==> config.mk <==
export PLATFORM = ihp-sg13g2
export DESIGN_NAME = udp_ip_encoder
export DESIGN_NICKNAME = d
export VERILOG_FILES = /design/src/rtl/udp_ip_encoder.sv
export SDC_FILE = /design/constraint.sdc
export NUM_CORES = 1
export LEC_CHECK = 0
export BUFFER_PORTS_ARGS = -buffer_cell sg13g2_buf_2
export CAP_MARGIN = 10
export CORE_ASPECT_RATIO = 1.75
export CORE_MARGIN = 17
export CORE_UTILIZATION = 60
export DETAILED_ROUTE_END_ITERATION = 6
export MAX_ROUTING_LAYER = Metal4
export PLACE_DENSITY = 0.82
export SETUP_SLACK_MARGIN = 0.02
export SLEW_MARGIN = 25
export SYNTH_ARGS = -nofsm -noshare
export SYNTH_HDL_FRONTEND = slang
export SYNTH_SLANG_ARGS = --single-unit
==> constraint.sdc <==
create_clock -name clk -period 3.6 [get_ports clk]
set_input_delay 0.54 -clock clk [delete_from_list [all_inputs] [get_ports clk]]
set_output_delay 0.54 -clock clk [all_outputs]
set_load 0.02 [all_outputs]
==> src/rtl/udp_ip_encoder.sv <==
// udp_ip_encoder
// Builds one IPv4 datagram carrying UDP as a stream of 32-bit words in network
// byte order: 5 IPv4 header words (IHL=5), 2 UDP header words, then
// ceil(len_data/4) payload words taken from a first-word-fall-through FIFO.
// The IPv4 header checksum is computed in a dedicated cycle before the header
// is sent. The UDP checksum is sent as 0x0000, meaning "not used" on IPv4.
//
// Ports
//   clk, reset      rising-edge clock, synchronous active-high reset
//   start           request; header fields are latched when accepted in IDLE
//   src_ip/dest_ip  IPv4 addresses
//   src_port/dest_port, identification, time_to_live, len_data  header fields
//   data_in         FIFO head word, consumed whenever rd_en=1
//   rd_en           pops one payload word
//   data_out/wr_en  datagram word and its valid strobe
//   busy            a datagram is in progress
//   fin             marks the last datagram word
//   err             one-cycle pulse when a start is rejected (payload too long)
module udp_ip_encoder #(
    parameter int         MAX_DATA_LEN = 1472,
    parameter logic [7:0] TOS          = 8'h00,
    parameter bit         DF           = 1'b1
) (
    input  logic        clk,
    input  logic        reset,
    input  logic        start,
    input  logic [31:0] src_ip,
    input  logic [31:0] dest_ip,
    input  logic [15:0] src_port,
    input  logic [15:0] dest_port,
    input  logic [15:0] identification,
    input  logic [7:0]  time_to_live,
    input  logic [15:0] len_data,
    input  logic [31:0] data_in,
    output logic        rd_en,
    output logic [31:0] data_out,
    output logic        wr_en,
    output logic        busy,
    output logic        fin,
    output logic        err
);

    localparam logic [15:0] MAX_LEN = 16'(MAX_DATA_LEN);
    localparam logic [2:0]  FLAGS   = DF ? 3'b010 : 3'b000;

    typedef enum logic [2:0] {IDLE, CSUM, IP_HDR, UDP_HDR, PAYLOAD} state_t;

    state_t      state, next_state;

    logic [31:0] src_ip_q, dest_ip_q;
    logic [15:0] src_port_q, dest_port_q, id_q, len_q;
    logic [7:0]  ttl_q;
    logic [15:0] hdr_csum;
    logic [15:0] pay_left;
    logic [2:0]  word_idx;
    logic        err_q;

    logic        accept, reject;
    logic [15:0] total_length, udp_length, pay_words;
    logic [19:0] csum_raw;
    logic [16:0] csum_fold1;
    logic [15:0] csum_fold2;
    logic [31:0] last_mask;

    assign accept       = (state == IDLE) && start && (len_data <= MAX_LEN);
    assign reject       = (state == IDLE) && start && (len_data > MAX_LEN);
    assign total_length = len_q + 16'd28;
    assign udp_length   = len_q + 16'd8;
    // Widened by one bit so the round-up cannot wrap for any 16-bit length.
    assign pay_words    = 16'((17'(len_data) + 17'd3) >> 2);

    // Nine non-zero header halfwords (checksum field taken as 0); 20 bits hold
    // the worst-case sum, two folds bring every carry back into 16 bits.
    assign csum_raw = 20'({4'd4, 4'd5, TOS}) + 20'(total_length) + 20'(id_q)
                    + 20'({FLAGS, 13'd0}) + 20'({ttl_q, 8'd17})
                    + 20'(src_ip_q[31:16]) + 20'(src_ip_q[15:0])
                    + 20'(dest_ip_q[31:16]) + 20'(dest_ip_q[15:0]);
    assign csum_fold1 = 17'(csum_raw[15:0]) + 17'(csum_raw[19:16]);
    assign csum_fold2 = csum_fold1[15:0] + 16'(csum_fold1[16]);

    // Keeps the len%4 leading bytes of the final payload word; 0 keeps all four.
    always_comb begin
        last_mask = 32'hFFFF_FFFF;
        case (len_q[1:0])
            2'd1:    last_mask = 32'hFF00_0000;
            2'd2:    last_mask = 32'hFFFF_0000;
            2'd3:    last_mask = 32'hFFFF_FF00;
            default: last_mask = 32'hFFFF_FFFF;
        endcase
    end

    always_ff @(posedge clk) begin
        if (reset) begin
            state       <= IDLE;
            src_ip_q    <= '0;
            dest_ip_q   <= '0;
            src_port_q  <= '0;
            dest_port_q <= '0;
            id_q        <= '0;
            ttl_q       <= '0;
            len_q       <= '0;
            hdr_csum    <= '0;
            pay_left    <= '0;
            word_idx    <= '0;
            err_q       <= 1'b0;
        end else begin
            state <= next_state;
            err_q <= reject;
            case (state)
                IDLE: begin
                    if (accept) begin
                        src_ip_q    <= src_ip;
                        dest_ip_q   <= dest_ip;
                        src_port_q  <= src_port;
                        dest_port_q <= dest_port;
                        id_q        <= identification;
                        ttl_q       <= time_to_live;
                        len_q       <= len_data;
                        pay_left    <= pay_words;
                        word_idx    <= 3'd0;
                    end
                end
                CSUM: begin
                    hdr_csum <= ~csum_fold2;
                    word_idx <= 3'd0;
                end
                IP_HDR:  word_idx <= (word_idx == 3'd4) ? 3'd0 : word_idx + 3'd1;
                UDP_HDR: word_idx <= word_idx + 3'd1;
                PAYLOAD: pay_left <= pay_left - 16'd1;
                default: ;
            endcase
        end
    end

    always_comb begin
        next_state = state;
        data_out   = '0;
        wr_en      = 1'b0;
        rd_en      = 1'b0;
        fin        = 1'b0;
        busy       = (state != IDLE);
        case (state)
            IDLE: begin
                if (accept) next_state = CSUM;
            end
            CSUM: next_state = IP_HDR;
            IP_HDR: begin
                wr_en = 1'b1;
                case (word_idx)
                    3'd0:    data_out = {4'd4, 4'd5, TOS, total_length};
                    3'd1:    data_out = {id_q, FLAGS, 13'd0};
                    3'd2:    data_out = {ttl_q, 8'd17, hdr_csum};
                    3'd3:    data_out = src_ip_q;
                    default: data_out = dest_ip_q;
                endcase
                if (word_idx == 3'd4) next_state = UDP_HDR;
            end
            UDP_HDR: begin
                wr_en = 1'b1;
                if (word_idx == 3'd0) begin
                    data_out = {src_port_q, dest_port_q};
                end else begin
                    data_out = {udp_length, 16'h0000};
                    // An empty payload ends the datagram on the UDP length word.
                    if (pay_left == 16'd0) begin
                        fin        = 1'b1;
                        next_state = IDLE;
                    end else begin
                        next_state = PAYLOAD;
                    end
                end
            end
            PAYLOAD: begin
                wr_en    = 1'b1;
                rd_en    = 1'b1;
                data_out = data_in;
                if (pay_left == 16'd1) begin
                    data_out   = data_in & last_mask;
                    fin        = 1'b1;
                    next_state = IDLE;
                end
            end
            default: next_state = IDLE;
        endcase
    end

    assign err = err_q;

endmodule

==> metrics.log, run 1 <==
INFO  metric metal2_layer_wirelength_in_the_final_routing = 36600 µm
INFO  metric numPortBuffers = 207
INFO  metric powerDensity = 167 mW/mm²
INFO  metric critical_path.slowest_cell = sg13g2_a221oi_1
INFO  metric outcome = finished with violations
INFO  metric die_width = 201 µm
INFO  metric max_freq = 285 MHz
INFO  metric fin_nets = 2927
INFO  metric cts_tree = built
INFO  metric clock_sinks = 175
INFO  metric worst_path_dominant_cell_family = compound AO/OA/AOI/OAI gates
INFO  metric maximum_number_of_pins_on_one_net_before_global_route_repair = 17
INFO  metric antenna_cells_inserted = 0
INFO  metric fin_util = 72.2%
INFO  metric clock_tree.root_cell = sg13g2_buf_16
INFO  metric post_synthesis_cell_area = 0.0292 mm²
INFO  metric drt_first_iter_violations = 1601
INFO  metric setup_viol_count_final = 0
INFO  metric synth_largest_type_area_fraction = 29.4%
INFO  metric grt_first_pass_wirelength = 110000 µm
INFO  metric ys_ff_latch = 175
INFO  metric layout.cell_area.non_filler = 0.0344 mm²
INFO  metric antenna_violations_before_repair = 0
INFO  metric clockBufferDepth = 3
INFO  metric crit_cells = 23
INFO  metric yosysTopAreaCell = sg13g2_dfrbpq_1
INFO  metric detailroute.wirelength.metal4 = 8460 µm
INFO  metric initial_core_util = 61.1%
INFO  metric r2r.worst_path.cells = 23
INFO  metric post_layout_nonfiller_instances = 2769
INFO  metric dr_total_vias = 18000
INFO  metric routedWlPerCell = 26.8 µm
INFO  metric ant_nets = 0
INFO  metric cts_hold_repair.buffers = 0
INFO  metric numCtsBuffers = 49
INFO  metric die_y = 326 µm
INFO  metric pin_count = 208
INFO  metric nWellTaps = 0
INFO  metric avgViaCountPerCell = 6.52
INFO  metric start_kind = flip-flop
INFO  metric unrepaired_setup_endpoints_after_global_routing = true
INFO  metric routability_congestion_estimate_from_global_placement = 0.723
INFO  metric fanout_violations = 1
INFO  metric wl = 74200 µm
INFO  metric finalMaxSlewViolations = 0
INFO  metric synth_unique_cells = 37
INFO  metric vdd.ir_drop.worst = 0.00586 V
INFO  metric netlist_instances = 2339
INFO  metric power.leakage = 1030 nW
INFO  metric wl_metal3 = 29100 µm
INFO  metric dp_hpwl = 58900 µm
INFO  metric synth_sequential_area_ratio = 29.4%
INFO  metric drtPass1Iterations = 5
INFO  metric synthFlopType = sg13g2_dfrbpq_1
INFO  metric postSynthAreaPerCell = 12.5 µm²
INFO  metric placementRows = 76
INFO  metric fin_worst_skew = 22.5 ps
INFO  metric die-area = 0.0654 mm²
INFO  metric worst_path_largest_cell_delay = 220 ps
INFO  metric cp.buffers_inverters = 5
INFO  metric groute.usage.overall = 19.9%
INFO  metric cp_max_fo = 7
INFO  metric worst-endpoint-arrival = 3690 ps
INFO  metric vias_in_the_first_global_route = 16100
INFO  metric worst_slew_margin_rel = 77.9%
INFO  metric area_growth = 18.1%
INFO  metric max_cap_viol_count = 0
INFO  metric yosys_warnings = 1
INFO  metric global_route.overflow_total = 0
INFO  metric clock_latency = 310 ps
INFO  metric min_period_over_period = 97.5%
INFO  metric hold_viol = 0
INFO  metric finalWorstPathRequiredPeriod = 3510 ps
INFO  metric hold-path-cell-count = 2
INFO  metric holdCritPathClass = reg2reg
INFO  metric worstSetupPathType = reg2reg
INFO  metric route.detailed.drc = 0
INFO  metric critPathRequiredTime = 3780 ps
INFO  metric tightest_slew = 553 ps
INFO  metric place_inst = 2603
INFO  metric worst_setup_path_end_kind = flip-flop
INFO  metric layout-drive-gt1-share = 12.0%
INFO  metric clk_pin_slew_worst_paths = 20 ps
INFO  metric critical_path.cell_chain = nor3_2, xnor2_1, xnor2_1, xnor2_1, buf_1, o21ai_1, a22oi_1, buf_1, buf_1, and4_1, a221oi_1, nand2_1, a221oi_1, buf_2, a21oi_1, o21ai_1, nand4_1, a21o_1, a21oi_2, buf_2, a21oi_1, nor4_2, a21oi_1
INFO  metric place_area = 0.0312 mm²
INFO  metric violations_in_the_final_reports = max-fanout violations
INFO  metric setup_tns = 0 ps
INFO  metric core = 0.0477 mm²
INFO  metric synth.top_cells.by_area = sg13g2_dfrbpq_1, sg13g2_nand2_1, sg13g2_a21oi_1
INFO  metric cts_max_level = 5
per-layer routing:
metal | vias up | GRT usage (%) | share of wire (%)
Metal1 | 8717 | - | -
Metal2 | 8127 | 38.2 | 49
Metal3 | 1197 | 20.2 | 39
Metal4 | 0 | 1.37 | 11
Metal5 | - | - | 0
report_power, final:
group	total [mW]	switching, mW	internal, mW
Clock	2.78	0.799	1.98
Sequential	2.66	0.00837	2.65
Combinational	0.296	0.172	0.124
Total	5.74	0.979	4.76
final timing paths:
check / start / end / slack, ps
max: len_q[3] / hdr_csum[1] / 90
max reg2reg: len_q[3] / hdr_csum[1] / 90
min: src_port_q[10] / src_port_q[10] / 300
min reg2reg: src_port_q[10] / src_port_q[10] / 300
stage by stage:
step	setup WS (ps)	hold WS, ps	power (mW)
floorplan	368	272	2.85
global placement	97.9	286	2.94
detailed placement	-54.4	290	2.95
CTS	27.9	296	5.72
global route	-157	311	5.87
finish	91.3	301	5.74
worst min-delay path, stage by stage (launching register included):
cell             delay (ps)
sg13g2_dfrbpq_1         170
sg13g2_nand2_1           40
sg13g2_a21oi_1           50
kinds of logic after synthesis:
kind of cell | Yosys count | synth area share [%]
simple gates | 975 | 28.5
compound gates | 594 | 20.5
buf+inv | 367 | 9.82
xor+xnor | 192 | 9.55
flops | 175 | 29.4
mux | 35 | 2.18
other cells | 1 | 0.0249
what timing repair did:
| item | in CTS | in global routing |
|---|---|---|
| setup buffers | 6 | 96 |
| setup endpoints to repair | 8 | 16 |
| gates resized for setup | 0 | 48 |
| pin swaps | 5 | 64 |
sequential cells by signal, indices dropped and copies added, names as in the netlist:
| name | count |
|---|---|
| src_ip_q | 32 |
| len_q | 16 |
| hdr_csum | 16 |
| dest_port_q | 16 |
| id_q | 16 |
| dest_ip_q | 32 |
| word_idx | 3 |
| pay_left | 16 |
| ttl_q | 8 |
| state | 3 |
| src_port_q | 16 |
| err | 1 |
cell usage in the layout (no fill, tap or decap), types with 11 or more instances in the layout:
| cell type | instances |
|---|---|
| sg13g2_nand3b_1 | 15 |
| sg13g2_nand4_1 | 27 |
| sg13g2_nand2_1 | 392 |
| sg13g2_nor2b_1 | 39 |
| sg13g2_nor2_1 | 155 |
| sg13g2_inv_1 | 69 |
| sg13g2_buf_2 | 231 |
| sg13g2_a22oi_1 | 55 |
| sg13g2_buf_1 | 267 |
| sg13g2_and4_1 | 18 |
| sg13g2_xor2_1 | 55 |
| sg13g2_dfrbpq_1 | 167 |
| sg13g2_or2_1 | 37 |
| sg13g2_buf_16 | 49 |
| sg13g2_nor3_1 | 57 |
| sg13g2_and2_1 | 39 |
| sg13g2_nand2b_1 | 41 |
| sg13g2_and3_1 | 18 |
| sg13g2_o21ai_1 | 150 |
| sg13g2_nand3_1 | 69 |
| sg13g2_nor4_1 | 23 |
| sg13g2_a21o_1 | 43 |
| sg13g2_xnor2_1 | 137 |
| sg13g2_a21oi_1 | 280 |
| sg13g2_tiehi | 175 |
| sg13g2_a221oi_1 | 60 |
| sg13g2_mux2_1 | 35 |
| sg13g2_or3_1 | 11 |
cells in the mapped netlist, types with 8 or more instances:
cell and n:
sg13g2_buf_4 16, sg13g2_inv_1 55, sg13g2_buf_1 258, sg13g2_or3_1 12, sg13g2_dfrbpq_1 175, sg13g2_nand2b_1 42
sg13g2_or2_1 38, sg13g2_nand3_1 69, sg13g2_xor2_1 55, sg13g2_nor2b_1 39, sg13g2_nand4_1 27, sg13g2_buf_8 8
sg13g2_a21o_1 43, sg13g2_nor3_1 60, sg13g2_o21ai_1 150, sg13g2_a22oi_1 55, sg13g2_buf_2 30, sg13g2_a221oi_1 60
sg13g2_nand3b_1 15, sg13g2_nor2_1 161, sg13g2_and4_1 19, sg13g2_and2_1 39, sg13g2_nand2_1 394, sg13g2_mux2_1 35
sg13g2_nor4_1 25, sg13g2_a21oi_1 283, sg13g2_and3_1 18, sg13g2_xnor2_1 137
area by class of cell:
cell class	count	area [µm²]
multi-input cells	1796	17800
fillers	2300	13300
flip-flops and latches	175	8590
repair buffers	504	4160
clock buffers	49	2220
tie cells	175	1270
inverters	55	301
clock inverters	15	81.6
No activity file was read; power rests on OpenSTA's default activity.
==> run 2: changes to the inputs <==
CORE_UTILIZATION = 55   (was 60)
MAX_ROUTING_LAYER = not set   (was Metal4)
PLACE_DENSITY = 0.76   (was 0.82)
==> metrics.log, run 2 (synthesis results as in run 1) <==
INFO  metric largestRegisters = dest_ip_q (32), src_ip_q (32)
INFO  metric core = 0.0525 mm² (+10%)
INFO  metric vias_in_the_first_global_route = 16100 (+0.12%)
INFO  metric dp_hpwl = 60300 µm (+2.5%)
INFO  metric nWellTaps = 0 (unchanged)
INFO  metric final_common_cell = sg13g2_nand2_1
INFO  metric clockBufferDepth = 3 (unchanged)
INFO  metric overall_power = 5.72 mW (-0.33%)
INFO  metric fin_nets = 2905 (-0.75%)
INFO  metric worst_setup_path_end_kind = flip-flop
INFO  metric first_element_of_the_critical_path = len_q[8]
INFO  metric cts_hold_repair.buffers = 0 (unchanged)
INFO  metric tightest_slew = 574 ps (+20.3 ps)
INFO  metric filler_cell_count = 2769 (+20%)
INFO  metric powerDensity = 167 mW/mm² (about the same)
INFO  metric groute.usage.overall = 13.5% (-6.4 points)
INFO  metric holdCritPathClass = reg2reg
INFO  metric area_growth = 17.7%
INFO  metric timing.hold.worst.start = src_port_q[15]
INFO  metric drtPass1Iterations = 5 (unchanged)
INFO  metric critical_path.reg2reg.endpoint = hdr_csum[11]
INFO  metric violations_in_the_final_reports = max-fanout violations
INFO  metric power.leakage = 1320 nW (+28%)
INFO  metric setup_viol_count_final = 0 (unchanged)
INFO  metric fanout_violations = 1 (unchanged)
INFO  metric clock_latency = 310 ps (about the same)
INFO  metric finalMaxSlewViolations = 0 (unchanged)
INFO  metric max_freq = 283 MHz (-0.73%)
INFO  metric hold_viol = 0 (unchanged)
INFO  metric worst_r2r_startpoint = len_q[8]
INFO  metric cp_max_fo = 8 (+1)
INFO  metric numPortBuffers = 207 (unchanged)
INFO  metric place_worst_setup_slack = 9.23 ps (+63.6 ps)
INFO  metric die-area = 0.0705 mm² (+7.8%)
INFO  metric routedWlPerCell = 27.2 µm (+1.5%)
INFO  metric r2r.worst_path.cells = 22 (-4.3%)
INFO  metric avgViaCountPerCell = 6.49 (-0.39%)
INFO  metric unrepaired_setup_endpoints_after_global_routing = true
INFO  metric start_kind = flip-flop
INFO  metric fin_worst_skew = 16.5 ps (-5.96 ps)
INFO  metric global_route.usage.metal3 = 18.9% (-1.4 points)
INFO  metric antenna_cells_inserted = 0 (unchanged)
INFO  metric die_width = 208 µm (+3.7%)
INFO  metric vdd.ir_drop.worst = 0.00714 V (+22%)
INFO  metric min_to = src_port_q[15]
INFO  metric route.detailed.drc = 0 (unchanged)
INFO  metric clock_tree.root_cell = sg13g2_buf_16
INFO  metric ant_nets = 0 (unchanged)
INFO  metric hold-path-cell-count = 2 (unchanged)
INFO  metric numCtsBuffers = 49 (unchanged)
INFO  metric layout_common_cells = sg13g2_nand2_1, sg13g2_a21oi_1, sg13g2_buf_1
INFO  metric wl = 74700 µm (+0.71%)
INFO  metric placementRows = 80 (+5.3%)
INFO  metric grt_first_pass_wirelength = 111000 µm (+0.41%)
INFO  metric post-route-worst-setup-slack = 65.3 ps (-25.9 ps)
INFO  metric max_cap_viol_count = 0 (unchanged)
INFO  metric routability_congestion_estimate_from_global_placement = 0.574 (-21%)
INFO  metric worstSetupPathType = reg2reg
INFO  metric pin_count = 208 (unchanged)
INFO  metric min_period_over_period = 98.2% (+0.72 points)
INFO  metric cts_tree = built
INFO  metric drt_first_iter_violations = 1464 (-8.6%)
INFO  metric global_route.overflow_total = 0 (unchanged)
INFO  metric dr_total_vias = 17800 (-1.2%)
INFO  metric layout-drive-gt1-share = 12.4% (+0.42 points)
INFO  metric die_y = 339 µm (+4.0%)
INFO  metric outcome = finished with violations
INFO  metric antenna_violations_before_repair = 0 (unchanged)
INFO  metric clk_pin_slew_worst_paths = 20 ps (about the same)
INFO  metric groute.layer.metal4.usage = 1.70% (+0.33 points)
INFO  metric finalWorstPathRequiredPeriod = 3530 ps (+25.9 ps)
INFO  metric cts_max_level = 5 (unchanged)
INFO  metric maximum_number_of_pins_on_one_net_before_global_route_repair = 17 (unchanged)
INFO  metric worst-endpoint-arrival = 3700 ps (about the same)
INFO  metric r2r_setup_slack = 70 ps (-30 ps)
INFO  metric initial_core_util = 55.5% (-5.6 points)
INFO  metric grtUsagemetal2 = 35.2% (-3.0 points)
INFO  metric grt-busiest-layer = Metal2
INFO  metric critPathRequiredTime = 3760 ps (-20 ps)
INFO  metric worst_slew_margin_rel = 77.1% (-0.81 points)
INFO  metric clock_sinks = 175 (unchanged)
## run 2: layer usage
metal   wire (µm)  up-vias
Metal1          -     8656
Metal2      36800     8085
Metal3      29000     1076
Metal4       8840       10
Metal5         40        -
## run 2: area by class of cell
| type | count | area (µm²) | area share (%) |
|---|---|---|---|
| Multi-Input combinational cell | 1796 | 17900 | 52.0 |
| Tie cell | 175 | 1270 | 3.70 |
| Clock inverter | 15 | 81.6 | 0.238 |
| Inverter | 55 | 299 | 0.872 |
| Clock buffer | 49 | 2220 | 6.48 |
| Timing Repair Buffer | 482 | 4000 | 11.6 |
| Sequential cell | 175 | 8600 | 25.0 |
## run 2: metrics by stage
| step | util, % | hold slack (ps) | setup TNS (ps) | cell area [µm²] | std cells |
|---|---|---|---|---|---|
| finish | 65.3 | 299 | 0 | 34300 | 2747 |
| CTS | 63.8 | 297 | 0 | 33500 | 2671 |
| floorplan | - | 272 | 0 | 30400 | 2513 |
| global route | 65.3 | 312 | -1200 | 34300 | 2747 |
| global placement | 59.3 | 288 | 0 | 31200 | 2602 |
| detailed placement | 59.3 | 291 | 0 | 31200 | 2602 |
## run 2: worst max-delay path, cell delays in order, from the launching register on
cell,delay (ps)
sg13g2_dfrbpq_1,260
sg13g2_and4_2,260
sg13g2_nand4_1,200
sg13g2_buf_1,160
sg13g2_nor2_2,110
sg13g2_xor2_1,250
sg13g2_buf_1,130
sg13g2_nand4_1,100
sg13g2_and4_1,150
sg13g2_a21o_1,140
sg13g2_a221oi_1,160
sg13g2_buf_2,140
sg13g2_or2_1,120
sg13g2_nor3_1,70
sg13g2_a22oi_1,180
sg13g2_nand4_1,240
sg13g2_nand4_1,80
sg13g2_a21o_1,100
sg13g2_a21oi_2,120
sg13g2_buf_8,110
sg13g2_a221oi_1,150
sg13g2_nand3_1,100
sg13g2_a21oi_1,90
## run 2: how the worst max path moves through the flow
stage,cells after the start,slack [ps],end
2_1_floorplan,28,370,hdr_csum[14]
3_3_place_gp,20,70,hdr_csum[7]
4_1_cts,20,30,hdr_csum[13]
6_report,22,70,hdr_csum[11]
3_5_place_dp,20,9,hdr_csum[7]
5_1_grt,22,-160,hdr_csum[14]
## run 2: what timing repair did
action	4_1_cts	5_1_grt
setup buffers	5	76
setup endpoints to repair	7	16
gates resized for setup	1	51
pin swaps	3	51
## run 2: where the power goes
part           total [mW]  switching [mW]  internal [mW]
clock                2.77           0.782           1.98
combinational       0.293           0.170          0.123
sequential           2.66         0.00887           2.65
total                5.72           0.961           4.76
